`src/rtl/shift_right_seq_if.sv`:
```
// Request/response bundle between the control unit and the sequential right shifter.
interface shift_right_seq_if;
  logic        start;
  logic [15:0] A;
  logic [3:0]  shamt;
  logic        arith;
  logic        busy;
  logic        done;
  logic [15:0] SRResult;

  modport master (
    output start, A, shamt, arith,
    input  busy, done, SRResult
  );

  modport slave (
    input  start, A, shamt, arith,
    output busy, done, SRResult
  );
endinterface

```
`src/rtl/shift_right_seq.sv`:
```
// Sequential 16-bit right shifter (SRL/SRA), one bit position per clock,
// with a start/busy/done handshake and a registered result.
module shift_right_seq (
  input  logic                    Clock,
  input  logic                    Reset,
  shift_right_seq_if.slave        bus
);

  typedef enum logic [1:0] {
    StIdle  = 2'd0,
    StShift = 2'd1,
    StDone  = 2'd2
  } state_e;

  state_e      state_q, state_d;
  logic [15:0] y_q, y_d;
  logic [3:0]  cnt_q, cnt_d;
  logic        fill_q, fill_d;
  logic [15:0] result_q, result_d;
  logic [15:0] y_shifted;

  assign y_shifted = {fill_q, y_q[15:1]};

  always_ff @(posedge Clock or posedge Reset) begin
    if (Reset) begin
      state_q  <= StIdle;
      y_q      <= 16'h0000;
      cnt_q    <= 4'd0;
      fill_q   <= 1'b0;
      result_q <= 16'h0000;
    end else begin
      state_q  <= state_d;
      y_q      <= y_d;
      cnt_q    <= cnt_d;
      fill_q   <= fill_d;
      result_q <= result_d;
    end
  end

  always_comb begin
    state_d  = state_q;
    y_d      = y_q;
    cnt_d    = cnt_q;
    fill_d   = fill_q;
    result_d = result_q;
    unique case (state_q)
      StIdle: begin
        if (bus.start) begin
          y_d    = bus.A;
          cnt_d  = bus.shamt;
          fill_d = bus.arith & bus.A[15];
          if (bus.shamt != 4'd0) begin
            state_d = StShift;
          end else begin
            // Zero shift: result is the operand itself, skip straight to completion.
            result_d = bus.A;
            state_d  = StDone;
          end
        end
      end
      StShift: begin
        y_d   = y_shifted;
        cnt_d = cnt_q - 4'd1;
        if (cnt_q == 4'd1) begin
          result_d = y_shifted;
          state_d  = StDone;
        end
      end
      StDone: begin
        state_d = StIdle;
      end
      default: begin
        state_d = StIdle;
      end
    endcase
  end

  assign bus.busy     = (state_q != StIdle);
  assign bus.done     = (state_q == StDone);
  assign bus.SRResult = result_q;

endmodule

```
`src/flat_wrapper.sv`:
```
// flat-port wrapper written by rule: the top's interface ports become plain ports
module shift_right_seq_flat 
  (Clock, Reset, bus_start, bus_A, bus_shamt, bus_arith, bus_busy, bus_done, bus_SRResult);
  shift_right_seq_if bus_i ();
  input  logic Clock;
  input  logic Reset;
  input wire logic [$bits(bus_i.start)-1:0] bus_start;
  input wire logic [$bits(bus_i.A)-1:0] bus_A;
  input wire logic [$bits(bus_i.shamt)-1:0] bus_shamt;
  input wire logic [$bits(bus_i.arith)-1:0] bus_arith;
  output wire logic [$bits(bus_i.busy)-1:0] bus_busy;
  output wire logic [$bits(bus_i.done)-1:0] bus_done;
  output wire logic [$bits(bus_i.SRResult)-1:0] bus_SRResult;
  assign bus_i.start = bus_start;
  assign bus_i.A = bus_A;
  assign bus_i.shamt = bus_shamt;
  assign bus_i.arith = bus_arith;
  assign bus_busy = bus_i.busy;
  assign bus_done = bus_i.done;
  assign bus_SRResult = bus_i.SRResult;
  shift_right_seq u_core (.Clock(Clock), .Reset(Reset), .bus(bus_i));
endmodule
```
`config.mk`:
```
export PLATFORM = ihp-sg13g2
export DESIGN_NAME = shift_right_seq_flat
export DESIGN_NICKNAME = d
export VERILOG_FILES = /design/src/rtl/shift_right_seq_if.sv /design/src/rtl/shift_right_seq.sv /design/src/flat_wrapper.sv
export SDC_FILE = /design/constraint.sdc
export NUM_CORES = 1
export LEC_CHECK = 0
export ABC_AREA = 1
export BUFFER_PORTS_ARGS = -buffer_cell sg13g2_buf_4
export CORE_MARGIN = 20
export CORE_UTILIZATION = 31
export DETAILED_ROUTE_END_ITERATION = 12
export GPL_TIMING_DRIVEN = 0
export PLACE_DENSITY = 0.57
export SETUP_SLACK_MARGIN = 0.2
export SLEW_MARGIN = 20
export SYNTH_ARGS = -nofsm -noshare
export SYNTH_HDL_FRONTEND = slang
export SYNTH_SLANG_ARGS = --single-unit
```
`constraint.sdc`:
```
create_clock -name Clock -period 2.7 [get_ports Clock]
set_clock_uncertainty 0.05 [all_clocks]
set_input_delay 0.135 -clock Clock [delete_from_list [all_inputs] [get_ports Clock]]
set_output_delay 0.135 -clock Clock [all_outputs]
set_load 0.05 [all_outputs]
```
* Yosys cells after proc, flatten, opt, wreduce, memory -nomap -nowiden
Index checks and enable logic that the tools add are counted.
** Storage, ports and cells
- Register bits :: 39
- Input bits :: 24
** Cells by class
- Add/subtract/negate cells :: 1
- Reductions and logical operators :: 8
- Mux-type cells :: 12
- Bitwise gates (word level) :: 1
- Equal/unequal tests :: 6
** Operators by type and width (count)
- 16-bit two-way mux :: 4
- 16-bit one-hot mux with 2 select lines :: 2
- 4-bit one-hot mux with 2 select lines :: 1
- 2-bit two-way mux :: 3
- 2-bit AND reduction :: 3
- 4-bit by 1-bit == test with 1-bit output (second input constant) :: 1
- 4-bit two-way mux :: 1
- 2-bit != test (second input constant) :: 2
- 2-bit one-hot mux with 2 select lines :: 1
- 4-bit AND reduction :: 1
- 2-bit nonzero test :: 2
- 4-bit nonzero test :: 1
- 4-bit by 1-bit subtractor with 4-bit output (second input constant) :: 1
- 2-bit by 1-bit == test with 1-bit output (second input constant) :: 1
- 2-bit == test (second input constant) :: 1
- 2-bit zero test :: 1
- 2-bit by 1-bit != test with 1-bit output (second input constant) :: 1
- 1-bit bitwise AND :: 1

* Depth between registers and ports, before layout
Gate-level depths: netlist of the first run.
- Word-level depth :: 4
- Mapped depth :: 10

* Worst setup path after synthesis of the first run
Ideal clock, no wire load.
- Path type :: register to register
- From :: register u_core.state_q[0]
- To :: register u_core.result_q[0], in the netlist u_core.bus.SRResult[0]
- Slack :: 1.703 ns
- Cell stages (with the launch flop) :: 8
- Path buffers :: 2
- Setup time :: 0.118 ns
- Arrival time :: 0.829 ns
- Period minus slack after synthesis :: 0.997 ns
- Path through :: dfrbpq_1 -> o21ai_1 -> inv_2 -> nand3_1 -> buf_4 -> buf_8 -> nand2_1 -> nand2_1
** Between the ends
- Longest elaborated chain between the ends :: 3
- Elaborated cells on any way between the ends :: 8
- Those cells by class :: eq/ne (4); mux (1); reduce/logical (3)
** Ends and longest elaborated chain
- start, declared :: line shift_right_seq.sv:15 : state_e state_q, state_d;
- start signal, assigned :: line shift_right_seq.sv:26 : state_q <= StIdle;
- start signal, assigned :: line shift_right_seq.sv:32 : state_q <= state_d;
- 2-bit by 1-bit == test with 1-bit output or 2-bit zero test (tied branches) :: line shift_right_seq.sv:46 : unique case (state_q)
- 2-bit by 1-bit != test with 1-bit output (no line) (tied with other cells)
- 4-bit AND reduction (no line)
- end signal, assigned :: line shift_right_seq.sv:36 : result_q <= result_d;
- end, declared :: line shift_right_seq.sv:19 : logic [15:0] result_q, result_d;
Parallel ways exist; a longest one is shown, timed or not.
A chain may end at the register's enable or synchronous reset.

* Worst setup path after layout of the first run
- From :: register u_core.state_q[0]
- To :: register u_core.result_q[10], in the netlist u_core.bus.SRResult[10]
Same word-level chain as after synthesis.

==> run metrics, run 1 <==
worst-skew pair later-pin latency=0.23 ns; Leak=392 nW; max-fanout violation count=0; clock transition at the registers of the reported paths=0.04 ns; DR WL Metal3=3270 um; area added between synthesis and finish=25.6%; via count=1,624; Syn Area/Cell=14.9 um2; initial antenna violation count=0; Die H=144 um; WL per Instance=24.4 um; Post-synth top flop=dfrbpq_1; total power=2.52 mW; switch share=35.1%; hold-fix buffers at CTS=0; Required @ worst endpoint=2.76 ns; pwr dens=596 nW/um2; WL Metal2=3820 um; post-cts sizing count=0; syn_nets=250; Starting Density=33.0%; crit path DAT=1.60 ns; Commonest cells post-synth=nand2_1 (78), o21ai_1 (39), dfrbpq_1 (38); fin area=4220 um2; I/O pin count=42; Std-Cell Core Area=10,200 um2; element type at the critical path end=register; worst min-delay path category=in2reg; Relative slew margins=88.1%; most numerous cell in the Yosys netlist=nand2_1; CP max FO=8; WL Metal4=89 um; row count=26; Layout Cells excl Fill=295; Max Cap Viol=0; final setup fails=0; clock root buffer master=buf_4; Overflow after GRT=0; Synth area leader=dfrbpq_1; postcts setup bufs=0; Synth area leaders=dfrbpq_1 (55%), nand2_1 (17%), o21ai_1 (11%); Filler cells=664; sequential area share after synthesis=55.4%; Layout Nets=319; Iteration-0 DRC Markers=96; Netlist cell types=17; part of the power in combinational logic=41.7%; utilization after layout=41.4%; TritonCTS Buffers=9; routability cong.=0.492; Max Buffers Root-to-Sink=2; largest net degree at the start of global routing=9; Remaining DRCs=0; port buffer count=41; Avg Vias per Cell=5.51; fmax=648 MHz; max-slew violation count=0; CTS tree=built; fin crit period=1.54 ns; chip width=144 um; Worst Setup Start Kind=register; ant diodes=0; final worst-path cycle share=57.1%; HPWL after detailed placement=5800 um; final WL=7190 um; Synth Register Bits=38; Sequential Power Share=48.3%; Worst-Margin Slew=0.298 ns; placed cell area=4080 um2; Cells after DPL=284; CTS HTree Levels=3; tap cell count=0; Net Switching=0.884 mW; top-area cell type share of the netlist area=55.4%; worst vdd ir=3.89 mV; Yosys warnings=1; share of cells above drive strength 1=20.0%; Post-Syn Area=3360 um2; CP Class=reg2reg; result of the run=finished clean; die area=20,800 um2; Antenna Nets Post-Route=0; Total GRT Usage=4.98%; setup TNS=0 ns; clock tree sinks=38; number of global-route vias before repair=1,758; RSZ-0062 raised after global routing=no; Power Internal=1.63 mW; Cells after Synth=226; first-pass GRT wire length=11,500 um; Hold Violations, Final=0; first drt pass iteration count=4; clock share of power=10.0%
==> state kept, by name, summed over array words and instances, names as in the netlist <==
| name | cells |
|---|---|
| u_core.bus.SRResult | 16 |
| u_core.state_q | 2 |
| u_core.cnt_q | 4 |
| u_core.fill_q | 1 |
| u_core.y_q | 15 |
==> cell families (layout without fill, tap and decap cells) <==
logic type | after synthesis | after routing | share of synthesized area [%]
and+or+nand+nor | 110 | 110 | 25.1
DFF | 38 | 38 | 55.4
buffers and inverters | 35 | 104 | 7.40
xor gates and xnor gates | 2 | 2 | 0.864
AOI/OAI and AO/OA | 41 | 41 | 11.2
==> cells in the final DEF (no fill, tap or decap), types with 2 or more instances in the layout <==
cell	count
buf_1	24
buf_4	52
dfrbpq_1	38
inv_1	23
inv_2	3
nand2_1	78
nand3_1	19
nor2_1	10
o21ai_1	39
xnor2_1	2
==> power groups by stage <==
stage | Sequential [mW] | Combinational, mW | Clock, mW
final | 1.22 | 1.05 | 0.252
after global routing | 1.23 | 1.17 | 0.277
after CTS | 1.22 | 1.06 | 0.258
after detailed placement | 1.23 | 1.05 | 0
after global placement | 1.22 | 0.996 | 0
after floorplan | 1.37 | 0.527 | 0
==> worst max-delay path, stage by stage (launching register included) <==
cell	delay [ns]
dfrbpq_1	0.24
nand2_1	0.08
buf_4	0.08
buf_1	0.14
inv_2	0.08
nand2_2	0.07
buf_1	0.13
nand3_1	0.06
buf_4	0.12
buf_8	0.08
buf_1	0.15
nand2_1	0.09
nand2_1	0.04
==> per-layer routing <==
metal / global-route usage, % / share of wire [%] / up-vias
Metal1: - / - / 888
Metal5: 0 / 0 / -
Metal3: 7.99 / 46 / 17
Metal4: 0 / 1.2 / 0
Metal2: 12.5 / 53 / 719
==> final timing paths <==
path                            cells after the start  slack, ns                 endpoint              startpoint
min in group asynchronous                           3       0.23        u_core.state_q[1]                   Reset
worst min register to register                      2       0.24   u_core.bus.SRResult[8]  u_core.bus.SRResult[8]
worst max-delay path                               12       1.16  u_core.bus.SRResult[10]       u_core.state_q[0]
max in group asynchronous                           4       2.02           u_core.y_q[11]                   Reset
worst min-delay path                                3       0.04            u_core.fill_q               bus_arith
worst max register to register                     12       1.16  u_core.bus.SRResult[10]       u_core.state_q[0]
==> stage by stage <==
stage	hold WS [ns]	worst slack [ns]
after floorplan	0.188	1.65
after global placement	0.229	1.31
after detailed placement	0.231	1.15
after CTS	0.0265	1.13
after global routing	0.0434	0.980
final	0.0398	1.16
==> layout make-up <==
type	instances	area, um2	area share, %
Timing Repair Buffer	58	719	17.0
Multi-Input combinational cell	153	1250	29.6
Sequential cell	38	1860	44.1
Inverter	24	136	3.22
Clock inverter	2	10.9	0.258
Buffer	11	112	2.67
Clock buffer	9	131	3.10
Note: power is estimated with default switching activity, not from simulation.
==> inputs of run 2 (changes only) <==
--- a/config.mk
+++ b/config.mk
@@ -11,7 +11,7 @@
 export CORE_UTILIZATION = 31
 export DETAILED_ROUTE_END_ITERATION = 12
 export GPL_TIMING_DRIVEN = 0
-export PLACE_DENSITY = 0.57
+export PLACE_DENSITY = 0.59
 export SETUP_SLACK_MARGIN = 0.2
 export SLEW_MARGIN = 20
 export SYNTH_ARGS = -nofsm -noshare
==> constraint.sdc (replaced) <==
create_clock -name Clock -period 1.4 [get_ports Clock]
set_clock_uncertainty 0.05 [all_clocks]
set_input_delay 0.07 -clock Clock [delete_from_list [all_inputs] [get_ports Clock]]
set_output_delay 0.07 -clock Clock [all_outputs]
set_load 0.05 [all_outputs]
==> run 2 against run 1 <==
Net effect: via count rose by 2.4%; global-route usage fell by 0.25 points; largest power group is now combinational cells; clock power rose by 89%; non-clock buffer count rose by 24; sequential share of layout area fell by 3.6 points; highest routed layer is now Metal5; critical endpoint is now u_core.bus.SRResult[9]; core utilization rose by 3.7 points; total power rose by 110%.
==> run metrics, run 2 (synthesized netlist as in run 1, its figures left out) <==
result of the run=finished clean; final worst-path cycle share=82.0%; Avg Vias per Cell=5.21; CP max FO=8; largest net degree at the start of global routing=9; Layout Nets=343; CP Class=reg2reg; tap cell count=0; element type at the critical path end=register; HPWL after detailed placement=5470 um; clock transition at the registers of the reported paths=0.04 ns; area added between synthesis and finish=36.9%; Remaining DRCs=0; RSZ-0062 raised after global routing=yes; Required @ worst endpoint=1.46 ns; busiest grt layer=Metal2; total power=5.28 mW; Overflow after GRT=0; TritonCTS Buffers=9; placed cell area=4080 um2; Hold Path End=u_core.cnt_q[1]; Starting Density=33.0%; worst setup margin=0.252 ns; Filler cells=637; commonest non-fill, non-tap cell in the layout=nand2_1; die area=20,800 um2; initial antenna violation count=0; Leak=376 nW; CTS tree=built; Iteration-0 DRC Markers=103; DP Worst Slack=-0.138 ns; r2r startpoint=u_core.state_q[1]; crit path from=u_core.state_q[1]; WHS Path Cells=3; Worst Setup Start Kind=register; chip width=144 um; first drt pass iteration count=4; Max Buffers Root-to-Sink=2; Max Cap Viol=0; commonest cells after routing, fill and taps aside=nand2_1 (69), buf_4 (53), o21ai_1 (39); Die H=144 um; setup TNS=0 ns; port buffer count=41; pwr dens=1150 nW/um2; Std-Cell Core Area=10,200 um2; Global Route Metal2 Usage=12.1%; Relative slew margins=90.8%; Metal3 usage=7.36%; worst min-delay path category=in2reg; first-pass GRT wire length=10,700 um; worst vdd ir=13.7 mV; Hold Violations, Final=0; share of cells above drive strength 1=25.4%; R2R setup slack=0.25 ns; I/O pin count=42; number of global-route vias before repair=1,721; routability cong.=0.491; CTS HTree Levels=3; ant diodes=0; clock root buffer master=buf_4; Multi-input gate area=1280 um2; fin crit period=1.15 ns; worst-skew pair later-pin latency=0.23 ns; Reg2Reg Depth=13; Worst-Margin Slew=0.231 ns; row count=26; storage element area=1870 um2; via count=1,663; max FFs per register=16; max-slew violation count=0; Antenna Nets Post-Route=0; clock tree sinks=38; max-fanout violation count=0; final setup fails=0; WL per Instance=22.7 um; hold path start=bus_shamt[1]; fin area=4600 um2; final WL=7240 um; fmax=871 MHz; Total GRT Usage=4.73%; Metal4 Use GR=0%; reg-to-reg endpoint=u_core.bus.SRResult[9]; crit path DAT=1.21 ns
-- run 2: changes by cell type in the layout (fill, tap and decap cells not counted), moves of 2 or more --
cell           before  now
buf_16              0    2
dfrbpq_1           38   36
buf_2               1    6
nand2_2             1   10
nand2_1            78   69
dfrbpq_2            0    2
dlygate4sd3_1       0    2
buf_1              24   35
buf_8               1    4
-- run 2: worst max-delay path by stage --
| stage | to | cells past startpoint |
|---|---|---|
| floorplan | u_core.bus.SRResult[0] | 7 |
| global placement | u_core.cnt_q[3] | 2 |
| detailed placement | u_core.bus.SRResult[10] | 12 |
| CTS | u_core.bus.SRResult[10] | 13 |
| global route | u_core.bus.SRResult[9] | 13 |
| finish | u_core.bus.SRResult[9] | 13 |
-- run 2: what timing repair did --
item / in CTS / in global routing
hold buffers: 2 / 0
pin swaps: 2 / 5
hold endpoints to repair: 1 / 0
setup buffers: 11 / 11
resized for setup: 14 / 23
endpoints found under the setup margin: 34 / 25
-- run 2: layer usage --
layer | wire length, um | up-vias
Metal2 | 3930 | 699
Metal3 | 3220 | 25
Metal1 | - | 937
Metal4 | 95 | 2
Metal5 | 2 | -
-- run 2: layout make-up --
type                            count  share of cell area (%)
Buffer                             11                    2.64
Timing Repair Buffer               82                    22.7
Multi-Input combinational cell    153                    27.9
Inverter                           24                    3.19
Clock inverter                      2                   0.237
Clock buffer                        9                    2.84
Sequential cell                    38                    40.5
-- run 2: worst max-delay path, cell delays in order, from the launching register on --
cell and delay, ns:
dfrbpq_1 0.18, inv_2 0.05, nand2_2 0.06, buf_8 0.08, buf_16 0.07, inv_8 0.02, nand2_2 0.05, buf_8 0.09
nand3_1 0.05, buf_4 0.11, buf_8 0.08, buf_16 0.07, nand2_2 0.04, nand2_2 0.03
-- run 2: through the flow --
step	utilization, %	hold WS (ns)	instances
after floorplan	-	0.123	226
after global placement	38.8	0.204	267
after detailed placement	40.0	0.203	284
after CTS	43.1	0.0198	308
after global routing	45.2	0.0318	319
final	45.2	0.0205	319
-- run 2: power breakdown --
group / total (mW) / switching [mW] / internal (mW)
registers: 2.35 / 0.152 / 2.20
logic: 2.45 / 1.41 / 1.04
clock network: 0.477 / 0.238 / 0.239
==> inputs of run 3 (changes only) <==
==> constraint.sdc (replaced) <==
create_clock -name Clock -period 1.05 [get_ports Clock]
set_clock_uncertainty 0.05 [all_clocks]
set_input_delay 0.0525 -clock Clock [delete_from_list [all_inputs] [get_ports Clock]]
set_output_delay 0.0525 -clock Clock [all_outputs]
set_load 0.05 [all_outputs]
==> run 3 against run 2 <==
Net effect: the run now ends with setup timing unresolved; non-clock buffer count increased by 7; first-iteration DRC count decreased by 16%; register-to-register slack got worse by 0.34 ns; highest routed layer is now Metal4; sequential power increased by 34%; cell area is 7.5% higher; worst setup slack worse by 0.34 ns; wire length grew 6.8%; via count is 8.2% higher; worst hold slack worse by 0.0079 ns; global-route usage grew 0.37 points.
==> run metrics, run 3 (synthesized netlist as in run 1, its figures left out) <==
worst min-delay path category=in2reg; max FFs per register=16; total power=7.71 mW; Total GRT Usage=5.10%; worst setup margin=-0.0870 ns; R2R setup slack=-0.09 ns; element type at the critical path end=register; die area=20,800 um2; Hold Path End=u_core.cnt_q[0]; commonest cells after routing, fill and taps aside=nand2_1 (64), buf_4 (49), o21ai_1 (39); Layout Nets=350; pwr dens=1560 nW/um2; ant diodes=0; Power Internal=5.11 mW; WHS Path Cells=3; largest net degree at the start of global routing=9; tap cell count=0; worst-skew pair later-pin latency=0.23 ns; routability cong.=0.490; final setup fails=27; r2r startpoint=u_core.state_q[1]; Die H=144 um; Max Cap Viol=0; switch share=33.7%; Max Buffers Root-to-Sink=2; fin crit period=1.14 ns; commonest non-fill, non-tap cell in the layout=nand2_1; clock transition at the registers of the reported paths=0.04 ns; Antenna Nets Post-Route=0; initial antenna violation count=0; Leak=362 nW; share of cells above drive strength 1=32.9%; number of global-route vias before repair=1,883; first-pass GRT wire length=11,700 um; TritonCTS Buffers=9; result of the run=complete, but fails checks; clock tree sinks=38; Worst-Margin Slew=0.233 ns; HPWL after detailed placement=5650 um; Layout Cells excl Fill=331; CP max FO=8; final worst-path cycle share=108%; Avg Vias per Cell=5.44; worst vdd ir=15.3 mV; area added between synthesis and finish=47.2%; Std-Cell Core Area=10,200 um2; Remaining DRCs=0; WL per Instance=23.4 um; port buffer count=41; CTS tree=built; part of the power in combinational logic=49.8%; Starting Density=33.0%; Relative slew margins=90.7%; Reg2Reg Depth=13; clock share of power=9.3%; max-slew violation count=0; Hold Violations, Final=0; first drt pass iteration count=4; RSZ-0062 raised after global routing=yes; Iteration-0 DRC Markers=87; Sequential Power Share=40.9%; Cells after DPL=284; chip width=144 um; crit path DAT=1.20 ns; clock root buffer master=buf_4; CTS HTree Levels=3; Required @ worst endpoint=1.11 ns; row count=26; reg-to-reg endpoint=u_core.bus.SRResult[9]; max-fanout violation count=0; via count=1,800; final WL=7740 um; CP Class=reg2reg; I/O pin count=42; Filler cells=616; hold path start=bus_shamt[0]; Overflow after GRT=0; failing checks=setup timing; Net Switching=2.60 mW; Worst Setup Start Kind=register; fmax=879 MHz
-- run 3: changes by cell type in the layout (fill, tap and decap cells not counted), sizes merged --
cell / change
dlygate4sd3: +1
buf: +11
-- run 3: worst max path at each step --
| stage | from | depth (start not counted) | slack (ns) | to |
|---|---|---|---|---|
| finish | u_core.state_q[1] | 13 | -0.09 | u_core.bus.SRResult[9] |
| global route | u_core.state_q[1] | 13 | -0.14 | u_core.bus.SRResult[9] |
| CTS | u_core.state_q[1] | 13 | -0.06 | u_core.bus.SRResult[12] |
| detailed placement | u_core.state_q[1] | 13 | -0.48 | u_core.bus.SRResult[11] |
| global placement | u_core.state_q[0] | 7 | -0.13 | u_core.bus.SRResult[11] |
| floorplan | u_core.state_q[0] | 7 | 0.08 | u_core.bus.SRResult[0] |
-- run 3: per-layer routing --
metal	routed length, um	global-route usage [%]	up-vias
Metal5	0	0	-
Metal1	-	-	961
Metal2	4040	13.3	782
Metal3	3360	7.64	57
Metal4	331	0.197	0
-- run 3: power groups by stage --
stage | Clock (mW) | Combinational, mW | Sequential, mW
global route | 0.793 | 4.15 | 3.20
global placement | 0 | 2.55 | 3.15
detailed placement | 0 | 2.69 | 3.16
finish | 0.720 | 3.84 | 3.15
floorplan | 0 | 1.35 | 3.54
CTS | 0.732 | 3.51 | 3.15
-- run 3: critical path, cell delays in order (launching register included) --
cell and delay, ns:
dfrbpq_2 0.19, inv_4 0.04, nand2_2 0.06, buf_8 0.08, buf_16 0.07, inv_8 0.02, nand2_2 0.06, buf_8 0.08
nand3_1 0.04, buf_4 0.10, buf_8 0.07, buf_16 0.07, nand2_2 0.05, nand2_2 0.03
-- run 3: metrics by stage --
| stage | utilization, % | setup slack (ns) | hold WS [ns] | setup TNS (ns) | area [um2] |
|---|---|---|---|---|---|
| 3_5_place_dp | 40.1 | -0.479 | 0.194 | -10.30 | 4080 |
| 4_1_cts | 46.8 | -0.0648 | 0.00312 | -1.01 | 4770 |
| 2_1_floorplan | - | 0.0797 | 0.106 | 0 | 3360 |
| 3_3_place_gp | 38.9 | -0.129 | 0.185 | -2.91 | 3960 |
| 6_report | 48.6 | -0.0870 | 0.0126 | -1.39 | 4950 |
| 5_1_grt | 48.6 | -0.136 | 0.00703 | -2.75 | 4950 |
-- run 3: area by class of cell --
type / instances / area (um2) / share of cell area (%)
Sequential cell: 38 / 1870 / 37.7
Inverter: 24 / 171 / 3.45
Timing Repair Buffer: 89 / 1260 / 25.4
Buffer: 11 / 163 / 3.30
Clock inverter: 2 / 10.9 / 0.220
Clock buffer: 14 / 167 / 3.37
Multi-Input combinational cell: 153 / 1310 / 26.5
-- run 3: repair_timing --
item / CTS / global route
pin swaps: 9 / 12
setup buffers: 22 / 6
hold buffers: 3 / 0
setup endpoints to repair: 37 / 40
resized for setup: 56 / 25
hold endpoints to repair: 2 / 0
